--- config.mk ---
export PLATFORM = asap7
export DESIGN_NAME = pi_loop_sequencer_flat
export DESIGN_NICKNAME = d
export VERILOG_FILES = /design/src/rtl/pi_loop_sequencer_if.sv /design/src/rtl/pi_loop_sequencer.sv /design/src/flat_wrapper.sv
export SDC_FILE = /design/constraint.sdc
export NUM_CORES = 1
export LEC_CHECK = 0
export ABC_AREA = 1
export BUFFER_PORTS_ARGS = -buffer_cell BUFx2_ASAP7_75t_R
export CORE_UTILIZATION = 57
export CORNER = WC
export DETAILED_ROUTE_END_ITERATION = 12
export PLACE_DENSITY = 0.83
export SLEW_MARGIN = 20
export SYNTH_ARGS = -nofsm -noshare
export SYNTH_HDL_FRONTEND = slang
export SYNTH_SLANG_ARGS = --single-unit
--- constraint.sdc ---
# times in ps, capacitances in fF
create_clock -name clk -period 1150 [get_ports clk]
set_input_delay 230 -clock clk [delete_from_list [all_inputs] [get_ports clk]]
set_output_delay 230 -clock clk [all_outputs]
set_load 5 [all_outputs]
--- src/rtl/pi_loop_sequencer_if.sv ---
// Signal bundle between the PI loop sequencer, the PI pipeline and the DAC driver.
// The master side is the sequencer; the slave side is the pipeline/DAC environment.
interface pi_loop_sequencer_if #(
  parameter int OUTPUT_WIDTH      = 32,
  parameter int OUTPUT_RANGE_BITS = 20
);
  logic                         pipe_start;
  logic                         pipe_result_valid;
  logic [OUTPUT_WIDTH-1:0]      pipe_integral_result;
  logic [OUTPUT_WIDTH-1:0]      pipe_pi_result;
  logic                         pipe_overflow;
  logic                         pipe_underflow;
  logic [OUTPUT_WIDTH-1:0]      integral_state;
  logic [OUTPUT_RANGE_BITS-1:0] dac_data;
  logic                         dac_req;
  logic                         dac_ack;

  modport master (
    output pipe_start,
    input  pipe_result_valid,
    input  pipe_integral_result,
    input  pipe_pi_result,
    input  pipe_overflow,
    input  pipe_underflow,
    output integral_state,
    output dac_data,
    output dac_req,
    input  dac_ack
  );

  modport slave (
    input  pipe_start,
    output pipe_result_valid,
    output pipe_integral_result,
    output pipe_pi_result,
    output pipe_overflow,
    output pipe_underflow,
    input  integral_state,
    input  dac_data,
    input  dac_req,
    output dac_ack
  );
endinterface

--- src/rtl/pi_loop_sequencer.sv ---
// Per-sample sequencer around the PI pipeline: start, wait, clamp,
// anti-windup integral update and a four-phase DAC write.
module pi_loop_sequencer #(
  parameter int OUTPUT_WIDTH      = 32,
  parameter int OUTPUT_RANGE_BITS = 20,
  parameter int PIPE_TIMEOUT      = 8
) (
  input  logic                clk,
  input  logic                rst,
  input  logic                enable,
  input  logic                integral_clear,
  input  logic                sample_ready,
  pi_loop_sequencer_if.master bus,
  output logic                busy,
  output logic [31:0]         sample_count,
  output logic [15:0]         sat_count,
  output logic                missed_sample,
  output logic                pipe_fault
);

  localparam int W  = OUTPUT_WIDTH;
  localparam int R  = OUTPUT_RANGE_BITS;
  localparam int CW = $clog2(PIPE_TIMEOUT + 1);

  localparam logic [CW-1:0] TMO_LAST =
    CW'(PIPE_TIMEOUT - 1);

  localparam logic [R-1:0] DAC_MAX =
    {1'b0, {(R-1){1'b1}}};
  localparam logic [R-1:0] DAC_MIN =
    {1'b1, {(R-1){1'b0}}};

  typedef enum logic [2:0] {
    IDLE,
    START,
    WAIT_PIPE,
    UPDATE,
    DAC_REQ,
    DAC_RELEASE
  } state_t;

  state_t state;
  state_t state_nx;

  logic [CW-1:0] tmo_cnt;
  logic [R-1:0]  cap_pi;
  logic [W-1:0]  cap_int;
  logic          cap_ovf;
  logic          cap_unf;
  logic [R-1:0]  dac_q;
  logic [W-1:0]  integ_q;

  logic          start_c;
  logic          req_c;
  logic          cnt_clr;
  logic          cnt_inc;
  logic          capture;
  logic          do_update;
  logic          fault_set;
  logic          clr_integ;
  logic          sat_flag;
  logic [R-1:0]  dac_nx;
  logic          unused_pi_hi;

  // High result bits are dropped; the pipeline flags carry range info.
  assign unused_pi_hi =
    ^bus.pipe_pi_result[W-1:R];

  always_ff @(posedge clk or posedge rst) begin
    if (rst) begin
      state <= IDLE;
    end else begin
      state <= state_nx;
    end
  end

  always_comb begin
    state_nx  = state;
    start_c   = 1'b0;
    req_c     = 1'b0;
    cnt_clr   = 1'b0;
    cnt_inc   = 1'b0;
    capture   = 1'b0;
    do_update = 1'b0;
    fault_set = 1'b0;
    clr_integ = 1'b0;
    unique case (state)
      IDLE: begin
        clr_integ = integral_clear;
        if (enable && sample_ready) begin
          state_nx = START;
        end
      end
      START: begin
        start_c  = 1'b1;
        cnt_clr  = 1'b1;
        state_nx = WAIT_PIPE;
      end
      WAIT_PIPE: begin
        // First wait cycle is blind: the tracker clears on that edge.
        if (tmo_cnt != '0 &&
            bus.pipe_result_valid) begin
          capture  = 1'b1;
          state_nx = UPDATE;
        end else if (tmo_cnt == TMO_LAST) begin
          fault_set = 1'b1;
          state_nx  = IDLE;
        end else begin
          cnt_inc = 1'b1;
        end
      end
      UPDATE: begin
        do_update = 1'b1;
        state_nx  = DAC_REQ;
      end
      DAC_REQ: begin
        req_c = 1'b1;
        if (bus.dac_ack) begin
          state_nx = DAC_RELEASE;
        end
      end
      DAC_RELEASE: begin
        if (!bus.dac_ack) begin
          state_nx = IDLE;
        end
      end
      default: begin
        state_nx = IDLE;
      end
    endcase
  end

  always_comb begin
    sat_flag = cap_ovf | cap_unf;
    dac_nx   = cap_pi;
    unique case (1'b1)
      cap_ovf: dac_nx = DAC_MAX;
      cap_unf: dac_nx = DAC_MIN;
      default: dac_nx = cap_pi;
    endcase
  end

  always_ff @(posedge clk or posedge rst) begin
    if (rst) begin
      tmo_cnt <= '0;
    end else if (cnt_clr) begin
      tmo_cnt <= '0;
    end else if (cnt_inc) begin
      tmo_cnt <= tmo_cnt + 1'b1;
    end
  end

  always_ff @(posedge clk or posedge rst) begin
    if (rst) begin
      cap_pi  <= '0;
      cap_int <= '0;
      cap_ovf <= 1'b0;
      cap_unf <= 1'b0;
    end else if (capture) begin
      cap_pi  <= bus.pipe_pi_result[R-1:0];
      cap_int <= bus.pipe_integral_result;
      cap_ovf <= bus.pipe_overflow;
      cap_unf <= bus.pipe_underflow;
    end
  end

  always_ff @(posedge clk or posedge rst) begin
    if (rst) begin
      integ_q <= '0;
    end else if (clr_integ) begin
      integ_q <= '0;
    end else if (do_update && !sat_flag) begin
      integ_q <= cap_int;
    end
  end

  always_ff @(posedge clk or posedge rst) begin
    if (rst) begin
      dac_q        <= '0;
      sample_count <= '0;
      sat_count    <= '0;
    end else if (do_update) begin
      dac_q        <= dac_nx;
      sample_count <= sample_count + 32'd1;
      if (sat_flag && sat_count != 16'hFFFF) begin
        sat_count <= sat_count + 16'd1;
      end
    end
  end

  always_ff @(posedge clk or posedge rst) begin
    if (rst) begin
      pipe_fault    <= 1'b0;
      missed_sample <= 1'b0;
    end else begin
      if (fault_set) begin
        pipe_fault <= 1'b1;
      end
      if (sample_ready && state != IDLE) begin
        missed_sample <= 1'b1;
      end
    end
  end

  assign bus.pipe_start     = start_c;
  assign bus.dac_req        = req_c;
  assign bus.dac_data       = dac_q;
  assign bus.integral_state = integ_q;
  assign busy               = (state != IDLE);

endmodule

--- src/flat_wrapper.sv ---
// flat-port wrapper written by rule: the top's interface ports become plain ports
module pi_loop_sequencer_flat 
#(
  parameter int OUTPUT_WIDTH      = 32,
  parameter int OUTPUT_RANGE_BITS = 20,
  parameter int PIPE_TIMEOUT      = 8
)
  (clk, rst, enable, integral_clear, sample_ready, busy, sample_count, sat_count, missed_sample, pipe_fault, bus_pipe_start, bus_pipe_result_valid, bus_pipe_integral_result, bus_pipe_pi_result, bus_pipe_overflow, bus_pipe_underflow, bus_integral_state, bus_dac_data, bus_dac_req, bus_dac_ack);
  pi_loop_sequencer_if #(.OUTPUT_WIDTH(OUTPUT_WIDTH), .OUTPUT_RANGE_BITS(OUTPUT_RANGE_BITS)) bus_i ();
  input  logic clk;
  input  logic rst;
  input  logic enable;
  input  logic integral_clear;
  input  logic sample_ready;
  output logic busy;
  output logic [31:0] sample_count;
  output logic [15:0] sat_count;
  output logic missed_sample;
  output logic pipe_fault;
  output wire logic [$bits(bus_i.pipe_start)-1:0] bus_pipe_start;
  input wire logic [$bits(bus_i.pipe_result_valid)-1:0] bus_pipe_result_valid;
  input wire logic [$bits(bus_i.pipe_integral_result)-1:0] bus_pipe_integral_result;
  input wire logic [$bits(bus_i.pipe_pi_result)-1:0] bus_pipe_pi_result;
  input wire logic [$bits(bus_i.pipe_overflow)-1:0] bus_pipe_overflow;
  input wire logic [$bits(bus_i.pipe_underflow)-1:0] bus_pipe_underflow;
  output wire logic [$bits(bus_i.integral_state)-1:0] bus_integral_state;
  output wire logic [$bits(bus_i.dac_data)-1:0] bus_dac_data;
  output wire logic [$bits(bus_i.dac_req)-1:0] bus_dac_req;
  input wire logic [$bits(bus_i.dac_ack)-1:0] bus_dac_ack;
  assign bus_pipe_start = bus_i.pipe_start;
  assign bus_i.pipe_result_valid = bus_pipe_result_valid;
  assign bus_i.pipe_integral_result = bus_pipe_integral_result;
  assign bus_i.pipe_pi_result = bus_pipe_pi_result;
  assign bus_i.pipe_overflow = bus_pipe_overflow;
  assign bus_i.pipe_underflow = bus_pipe_underflow;
  assign bus_integral_state = bus_i.integral_state;
  assign bus_dac_data = bus_i.dac_data;
  assign bus_dac_req = bus_i.dac_req;
  assign bus_i.dac_ack = bus_dac_ack;
  pi_loop_sequencer #(.OUTPUT_WIDTH(OUTPUT_WIDTH), .OUTPUT_RANGE_BITS(OUTPUT_RANGE_BITS), .PIPE_TIMEOUT(PIPE_TIMEOUT)) u_core (.clk(clk), .rst(rst), .enable(enable), .integral_clear(integral_clear), .sample_ready(sample_ready), .bus(bus_i), .busy(busy), .sample_count(sample_count), .sat_count(sat_count), .missed_sample(missed_sample), .pipe_fault(pipe_fault));
endmodule
==> run metrics, run 1 <==
first-pass GRT wire length=3.46 mm; post-synthesis simple-gate area fraction=0.220; Seq pwr share=0.380; Max clock buf depth=2; I/O pin count=178; Global Route Usage Sum=0.0982; Slew headroom=0.232; Largest stage delay, worst path=121 ps; # diodes=0; grt ovf=0; Async SR Flop Fraction=1.00; Die Area=272 µm²; hold_sp=u_core.pipe_fault; First DRT Iteration DRCs=198; xor/xnor share of the synthesized area=0.0350; Hold Fails Final Rpt=0; status=complete, no violations; Power Internal=332 µW; Layout area overhead=22.6%; root buf cell=BUFx4; largest family of logic cells by synthesized area=simple AND/OR/NAND/NOR gates; per-cell routed wire length=1.66 µm; worst reg2reg setup slack=562 ps; NetSw=208 µW; Final min period=632 ps; CP endpoint kind=output pin; NumNets Final=1224; post-route ant nets=0; DRC errors left=0; worst path bufs/invs=2; Yosys warnings=1; Clock Skew=9.61 ps; Final GP Congestion=0.545; CTS tree=done; most frequent cells in the layout=BUFx2, DFFASRHQNx1, TIEHIx1; adder-cell share of the synthesized area=0; cts hold-fix bufs=0; die width=16.5 µm; setup repair bufs after CTS=0; Slew Viols, Final=0; Leak=1410 nW; Layout fillers=1071; commonest non-fill, non-tap cell in the layout=BUFx2; dominant synthesized flop cell=DFFASRHQNx1; reg-to-reg endpoint=u_core.cap_pi[0]; total CTS buffers=17; WHS Path Cells=1; vias per cell=6.10; Synth Area per Inst=0.145 µm²; Crit path max-delay family=flip-flops; Critical Path Slowest Stage Cell=DFFASRHQNx1; largest net degree at the start of global routing=81; RSZ-0062 raised after global routing=false; Worst-Skew Late Latency=125 ps; CP arrival=402 ps; Netlist cell types=32; sequential area share after synthesis=0.516; Fmax=1580 MHz; Max VDD drop=1250 µV; Final Cycle Share=0.550; setup violators final=0; critical path launch point type=flip-flop; PwrDens=3690 nW/µm²; clock-pin slew on the worst setup and hold paths=24 ps; maxcap violations=0; vias in the first global route=7428; hold endpoint=u_core.pipe_fault; CTS resizes=0; Yosys top cell area share=0.516; Via Count=7735; power share of the clock group=0.207; Clock Sinks=163; Die H=16.5 µm; Initial Util=0.580; switching share of power=0.385; htree depth=4; core area=206 µm²; HP Class=flip-flop to flip-flop; Compound-Gate Fraction of Synth Area=0.147; combinational share of power=0.414; Setup CP Type=flip-flop to output pin; post-synth top area cell=DFFASRHQNx1; Min Hold Slack=79.3 ps; # rows=53; CP Data Required Time=920 ps; Port-buffer cells=165; Worst R2R Start=u_core.state[1]; Post-Route WL=2.11 mm; HPWL Detailed=1.58 mm; setup TNS=0 ps; Mapped Cells=823; top post-synthesis cells by area=DFFASRHQNx1, NOR2x1, AO21x1; fraction of layout cells with a size suffix above 1=0.267; CP cell instances=INVx1 > NAND2x1 > NOR2x1 > BUFx2; Mapped Area=120 µm²; post-synthesis register bit count=163; cells on worst reg2reg path=8; worst slew pin tran=246 ps; worst-path maximum fanout=5; First-pass DRT Iterations=4
worst reg2reg max path: cells and delay by family, from the launching register on:
| family | cells | stage delay (ps) |
|---|---|---|
| AND/OR/NAND/NOR | 4 | 215 |
| buffers and inverters | 3 | 201 |
| flip-flops | 1 | 118 |
| AO/OA/AOI/OAI | 1 | 42 |
final cells by class:
class | count | area [µm²] | share of cell area
timing repair buffer | 177 | 13.8 | 0.0940
sequential | 163 | 61.8 | 0.421
multi-input combinational | 471 | 48.1 | 0.328
tap | 106 | 3.09 | 0.0211
clock inverter | 11 | 1.95 | 0.0133
clock buffer | 20 | 3.85 | 0.0262
inverter | 158 | 7.07 | 0.0482
tie | 163 | 7.13 | 0.0486
registers in the layout, indices dropped and copies added, names as in the netlist:
register                   flops
u_core.bus.integral_state     32
u_core.cap_int                32
u_core.sample_count           32
u_core.bus.dac_data           20
u_core.cap_pi                 20
u_core.sat_count              16
u_core.tmo_cnt                 4
u_core.state                   3
u_core.cap_ovf                 1
u_core.cap_unf                 1
u_core.missed_sample           1
u_core.pipe_fault              1
cells in the mapped netlist, types with 3 or more instances:
| library cell | instances |
|---|---|
| OR3x1 | 3 |
| AND3x1 | 17 |
| AOI21x1 | 13 |
| BUFx2 | 20 |
| AO22x1 | 32 |
| AND2x2 | 33 |
| BUFx6f | 6 |
| INVx1 | 153 |
| NOR3x1 | 6 |
| XOR2x2 | 24 |
| NOR2x1 | 135 |
| NAND2x1 | 54 |
| INVx2 | 3 |
| OAI21x1 | 16 |
| DFFASRHQNx1 | 163 |
| OA21x2 | 26 |
| AO21x1 | 81 |
| NOR2x2 | 7 |
| NAND3x1 | 15 |
metal layers:
| layer | part of all wire | vias to the layer above | wire, µm | global-route usage |
|---|---|---|---|---|
| M1 | - | 3027 | - | - |
| M2 | 0.35 | 4148 | 738 | 0.224 |
| M3 | 0.49 | 455 | 1030 | 0.194 |
| M4 | 0.11 | 105 | 236 | 0.0384 |
| M5 | 0.049 | 0 | 103 | 0.0301 |
| M6 | 0 | 0 | 0 | 0 |
| M7 | 0 | - | 0 | 0 |
logic make-up after synthesis:
group	Yosys count
DFF	163
other	1
AOI/OAI and AO/OA	170
buffers and inverters	188
xor gates and xnor gates	26
and+or+nand+nor	275
worst max path at each step:
stage	start	end	slack (ps)	cells past startpoint
finish	u_core.state[0]	bus_pipe_start	518	4
global route	u_core.state[0]	bus_pipe_start	493	4
CTS	u_core.state[0]	bus_pipe_start	513	4
detailed placement	bus_pipe_result_valid	u_core.cap_pi[7]	520	6
global placement	bus_pipe_result_valid	u_core.cap_pi[11]	522	6
floorplan	rst	u_core.bus.dac_data[0]	138	1
power groups by stage:
stage	logic [mW]	registers (mW)	clock network, mW
global placement	0.216	0.209	0
floorplan	0.183	0.206	0
finish	0.224	0.206	0.112
global route	0.235	0.209	0.118
CTS	0.221	0.208	0.113
detailed placement	0.220	0.210	0
stage by stage:
step | util | worst slack, ps | instances | area (µm²) | power [mW]
floorplan | - | 138 | 985 | 127 | 0.389
global placement | 0.676 | 522 | 1230 | 140 | 0.426
detailed placement | 0.678 | 520 | 1232 | 140 | 0.430
CTS | 0.706 | 513 | 1263 | 146 | 0.542
global route | 0.711 | 493 | 1269 | 147 | 0.561
finish | 0.711 | 518 | 1269 | 147 | 0.542
(Power assumes the default switching activity.)
==> inputs of run 2 (changes only) <==
--- a/config.mk
+++ b/config.mk
@@ -7,10 +7,10 @@
 export LEC_CHECK = 0
 export ABC_AREA = 1
 export BUFFER_PORTS_ARGS = -buffer_cell BUFx2_ASAP7_75t_R
-export CORE_UTILIZATION = 57
+export CORE_UTILIZATION = 51
 export CORNER = WC
 export DETAILED_ROUTE_END_ITERATION = 12
-export PLACE_DENSITY = 0.83
+export PLACE_DENSITY = 0.78
 export SLEW_MARGIN = 20
 export SYNTH_ARGS = -nofsm -noshare
 export SYNTH_HDL_FRONTEND = slang
==> constraint.sdc (replaced) <==
# times in ps, capacitances in fF
create_clock -name clk -period 535 [get_ports clk]
set_input_delay 107 -clock clk [delete_from_list [all_inputs] [get_ports clk]]
set_output_delay 107 -clock clk [all_outputs]
set_load 5 [all_outputs]
==> run metrics, run 2 (synthesis gave the netlist of run 1 again) <==
total power draw=1.18 mW (+120%); die width=17.3 µm (+5.0%); DRT M2 WL=794 µm (+7.6%); total CTS buffers=17 (unchanged); hold endpoint=u_core.cap_pi[11]; commonest non-fill, non-tap cell in the layout=BUFx2; status=complete, no violations; Worst-Skew Late Latency=130 ps (+5 ps); Final Cycle Share=0.954; reg-to-reg endpoint=u_core.sat_count[4]; NumNets Final=1229 (+0.41%); fraction of layout cells with a size suffix above 1=0.270 (+0.00376); Initial Util=0.518 (-0.0621); Worst R2R Start=u_core.sat_count[0]; most frequent cells in the layout=BUFx2, DFFASRHQNx1, TIEHIx1; Slew headroom=0.296 (+0.0638); critical path launch point type=flip-flop; clock-pin slew on the worst setup and hold paths=31 ps (+7 ps); Slew Viols, Final=0 (unchanged); Post-Route WL=2.17 mm (+2.7%); Fmax=1960 MHz; Port-buffer cells=165 (unchanged); I/O pin count=178 (unchanged); cells on worst reg2reg path=8 (unchanged); grt ovf=0 (unchanged); setup repair bufs after CTS=0 (unchanged); WHS Path Cells=2 (+1); Die H=17.3 µm (+5.0%); M4 Routed Length=212 µm (-10%); first-pass GRT wire length=3.55 mm (+2.5%); setup TNS=0 ps (unchanged); worst-path maximum fanout=5 (unchanged); post-route ant nets=0 (unchanged); Design Area, Final=147 µm² (+0.49%); Hold Fails Final Rpt=0 (unchanged); PwrDens=7970 nW/µm² (+120%); CTS tree=done; root buf cell=BUFx4; Max VDD drop=2930 µV (+130%); Max clock buf depth=2 (unchanged); Clock Skew=13.9 ps (+4.29 ps); Global Route Usage Sum=0.0898 (-0.00846); CP endpoint kind=output pin; HP Class=input pin to flip-flop; vias per cell=6.02 (-1.2%); Via Count=7718 (-0.22%); per-cell routed wire length=1.69 µm (+1.7%); CP Data Required Time=428 ps (-492 ps); setup violators final=0 (unchanged); M3 WL post-DR=1.06 mm (+2.6%); htree depth=4 (unchanged); vias in the first global route=7398 (-0.40%); largest net degree at the start of global routing=82 (+1.2%); Final min period=510 ps; First-pass DRT Iterations=4 (unchanged); worst reg2reg setup slack=67 ps (-495 ps); HPWL Detailed=1.62 mm (+2.3%); CP arrival=403 ps (about the same); # diodes=0 (unchanged); DRC errors left=0 (unchanged); Clock Sinks=163 (unchanged); Non-Filler Instances=1281 (+0.95%); # rows=56 (+5.7%); hold_sp=bus_pipe_pi_result[11]; Final GP Congestion=0.558 (+2.5%); placed cells=1245 (+1.1%); RSZ-0062 raised after global routing=false; Layout area overhead=23.2%; Layout fillers=1193 (+11%); worst slew pin tran=225 ps (-20.4 ps); maxcap violations=0 (unchanged); First DRT Iteration DRCs=154 (-22%); core area=231 µm² (+12%); Die Area=300 µm² (+10%); Leak=1420 nW (+0.36%); placed cell area=141 µm² (+0.61%); Setup CP Type=flip-flop to output pin
run 2: changes by cell type in the layout (fill, tap and decap cells not counted), sizes merged:
cell and change:
BUF +3, INV +1, CKINVDC +2
run 2: how the worst max path moves through the flow:
stage                        startpoint                endpoint  slack, ps
floorplan                           rst  u_core.bus.dac_data[0]         51
CTS                     u_core.state[0]          bus_pipe_start         21
global placement    u_core.sat_count[0]     u_core.sat_count[2]         66
detailed placement  u_core.sat_count[0]     u_core.sat_count[4]         59
finish                  u_core.state[0]          bus_pipe_start         25
global route            u_core.state[0]          bus_pipe_start       0.03
run 2: area by class of cell:
type | count | area, µm² | area share
clock buffer | 18 | 3.57 | 0.0242
clock inverter | 14 | 2.97 | 0.0202
inverter | 158 | 7.10 | 0.0481
multi-input combinational | 471 | 48.1 | 0.326
sequential | 163 | 61.8 | 0.419
tap | 112 | 3.27 | 0.0221
tie | 163 | 7.13 | 0.0483
timing repair buffer | 182 | 13.6 | 0.0919
run 2: through the flow:
stage,hold slack (ps),setup slack [ps],utilization
floorplan,77.6,51.3,-
detailed placement,83.6,59.0,0.609
global route,0.185,0.0335,0.638
finish,4.71,24.7,0.638
CTS,3.45,21.2,0.637
global placement,80.7,66.2,0.609
run 2: report_power, final:
| part | internal (mW) | total (mW) | switching (mW) |
|---|---|---|---|
| combinational | 0.200 | 0.477 | 0.276 |
| sequential | 0.382 | 0.441 | 0.0588 |
| clock | 0.128 | 0.259 | 0.131 |
run 2: repair_timing:
action	in CTS	in global routing
hold buffers	0	4
endpoints found under the hold margin	0	4
resized for setup	0	0
run 2: critical path, cell delays in order (launching register included):
cell and delay, ps:
DFFASRHQNx1 121, INVx1 39, NAND2x1 29, NOR2x1 34, BUFx2 54
run 2: metal layers:
layer / vias up / global-route usage
M7: - / 0
M6: 2 / 0
M5: 2 / 0.0303
M4: 109 / 0.0341
M3: 415 / 0.180
M2: 4151 / 0.199
M1: 3039 / -
==> inputs of run 3 (changes only) <==
--- a/config.mk
+++ b/config.mk
@@ -7,10 +7,10 @@
 export LEC_CHECK = 0
 export ABC_AREA = 1
 export BUFFER_PORTS_ARGS = -buffer_cell BUFx2_ASAP7_75t_R
-export CORE_UTILIZATION = 51
+export CORE_UTILIZATION = 60
 export CORNER = WC
 export DETAILED_ROUTE_END_ITERATION = 12
-export PLACE_DENSITY = 0.78
+export PLACE_DENSITY = 0.82
 export SLEW_MARGIN = 20
 export SYNTH_ARGS = -nofsm -noshare
 export SYNTH_HDL_FRONTEND = slang
==> constraint.sdc (replaced) <==
# times in ps, capacitances in fF
create_clock -name clk -period 600 [get_ports clk]
set_input_delay 120 -clock clk [delete_from_list [all_inputs] [get_ports clk]]
set_output_delay 120 -clock clk [all_outputs]
set_load 5 [all_outputs]
==> run metrics, run 3 (synthesis gave the netlist of run 1 again) <==
hold_sp=bus_pipe_pi_result[8]; Fmax=1910 MHz; DRC errors left=0 (unchanged); Setup CP Type=flip-flop to output pin; commonest non-fill, non-tap cell in the layout=BUFx2; HPWL Detailed=1.57 mm (-2.9%); # rows=52 (-7.1%); # diodes=0 (unchanged); per-cell routed wire length=1.66 µm (-1.6%); critical path launch point type=flip-flop; Hold Fails Final Rpt=0 (unchanged); CP cell instances=INVx1 > NAND2x1 > NOR2x1 > BUFx2; worst slew pin tran=222 ps (-3.14 ps); Min Hold Slack=22.9 ps (+18.2 ps); CP arrival=405 ps (about the same); Max VDD drop=2550 µV (-13%); HP Class=input pin to flip-flop; Slew Viols, Final=0 (unchanged); Critical Path Slowest Stage Cell=DFFASRHQNx1; final setup margin=75.4 ps (+50.7 ps); Crit path max-delay family=flip-flops; post-route ant nets=0 (unchanged); vias in the first global route=7405 (+0.095%); setup violators final=0 (unchanged); Worst-Skew Late Latency=125 ps (-5 ps); WHS Path Cells=2 (unchanged); first-pass GRT wire length=3.54 mm (-0.31%); most frequent cells in the layout=BUFx2, DFFASRHQNx1, TIEHIx1; Global Route Usage Sum=0.102 (+0.0125); worst slack, placed=130 ps (+71.3 ps); Max clock buf depth=2 (unchanged); setup TNS=0 ps (unchanged); Slew headroom=0.305 (+0.00980); Clock Sinks=163 (unchanged); htree depth=4 (unchanged); Layout area overhead=22.1%; Die H=16.1 µm (-6.9%); CTS resizes=0 (unchanged); Post-Route WL=2.11 mm (-2.6%); CP endpoint kind=output pin; Final min period=525 ps; worst path bufs/invs=2 (unchanged); Worst R2R Start=u_core.state[1]; Final GP Congestion=0.566 (+1.3%); Largest stage delay, worst path=114 ps (-7 ps); hold endpoint=u_core.cap_pi[8]; reg-to-reg endpoint=u_core.sat_count[5]; Non-Filler Instances=1267 (-1.1%); vias per cell=6.08 (+0.97%); fraction of layout cells with a size suffix above 1=0.267 (-0.00376); largest net degree at the start of global routing=71 (-13%); Initial Util=0.605 (+0.0869); CTS tree=done; Clock Skew=9.83 ps (-4.07 ps); maxcap violations=0 (unchanged); cells on worst reg2reg path=9 (+1); grt ovf=0 (unchanged); I/O pin count=178 (unchanged); core area=198 µm² (-14%); placed cells=1235 (-0.80%); First-pass DRT Iterations=4 (unchanged); Leak=1410 nW (-0.71%); First DRT Iteration DRCs=119 (-23%); NumNets Final=1223 (-0.49%); total CTS buffers=17 (unchanged); die width=16.1 µm (-6.9%); CP Data Required Time=480 ps (+52 ps); worst reg2reg setup slack=126 ps (+59 ps); Port-buffer cells=165 (unchanged); Die Area=260 µm² (-13%); RSZ-0062 raised after global routing=false; cts hold-fix bufs=0 (unchanged); clock-pin slew on the worst setup and hold paths=27 ps (-4 ps); worst-path maximum fanout=5 (unchanged); status=complete, no violations; Via Count=7708 (-0.13%); PwrDens=7130 nW/µm² (-11%); root buf cell=BUFx4; Final Cycle Share=0.874; setup repair bufs after CTS=0 (unchanged)
-- run 3: cell types whose count changed in the layout (fill, tap and decap cells not counted), moves of 2 or more --
cell	previous run	this run
BUFx3	4	1
BUFx2	174	171
INVx4	2	4
CKINVDCx10	2	0
CKINVDCx8	2	0
-- run 3: report_power, final --
group	total [mW]	leakage (nW)	internal, mW	switching (mW)
Sequential	0.393	345	0.340	0.0522
Clock	0.225	105	0.119	0.106
Combinational	0.424	956	0.178	0.246
Total	1.04	1410	0.637	0.404
-- run 3: how the worst max path moves through the flow --
| stage | startpoint | slack (ps) | cells after the start | endpoint |
|---|---|---|---|---|
| after floorplan | rst | 103 | 1 | u_core.bus.dac_data[0] |
| after global placement | u_core.sat_count[0] | 134 | 8 | u_core.sat_count[4] |
| after detailed placement | u_core.sat_count[0] | 130 | 8 | u_core.sat_count[4] |
| after CTS | u_core.state[0] | 72 | 4 | bus_pipe_start |
| after global routing | u_core.state[0] | 57 | 4 | bus_pipe_start |
| final | u_core.state[0] | 75 | 4 | bus_pipe_start |
-- run 3: layout make-up --
class                           count  area (µm²)
Tie cell                          163        7.13
Tap cell                          104        3.03
Clock inverter                     12        2.01
Sequential cell                   163        61.8
Fill cell                        1051        51.7
Multi-Input combinational cell    471        48.1
Inverter                          158        7.10
Timing Repair Buffer              176        13.1
Clock buffer                       20        3.95
-- run 3: worst reg2reg max path: cells and delay by family (launching register included) --
family	cells	stage delay (ps)
compound gates	2	80
flops	1	119
buf+inv	3	131
simple gates	4	113
-- run 3: stage by stage --
stage | instance area [µm²] | power, mW | util
6_report | 146 | 1.04 | 0.739
5_1_grt | 146 | 1.08 | 0.739
4_1_cts | 146 | 1.05 | 0.739
3_5_place_dp | 140 | 0.822 | 0.709
3_3_place_gp | 140 | 0.816 | 0.709
2_1_floorplan | 127 | 0.744 | -
-- run 3: routing by layer --
layer  GRT usage  vias up  wire length (µm)
M1             -     3027                 -
M2         0.236     4127               752
M3         0.200      464              1020
M4        0.0404       90               248
M5        0.0291        0                86
M6             0        0                 0
M7             0        -                 0
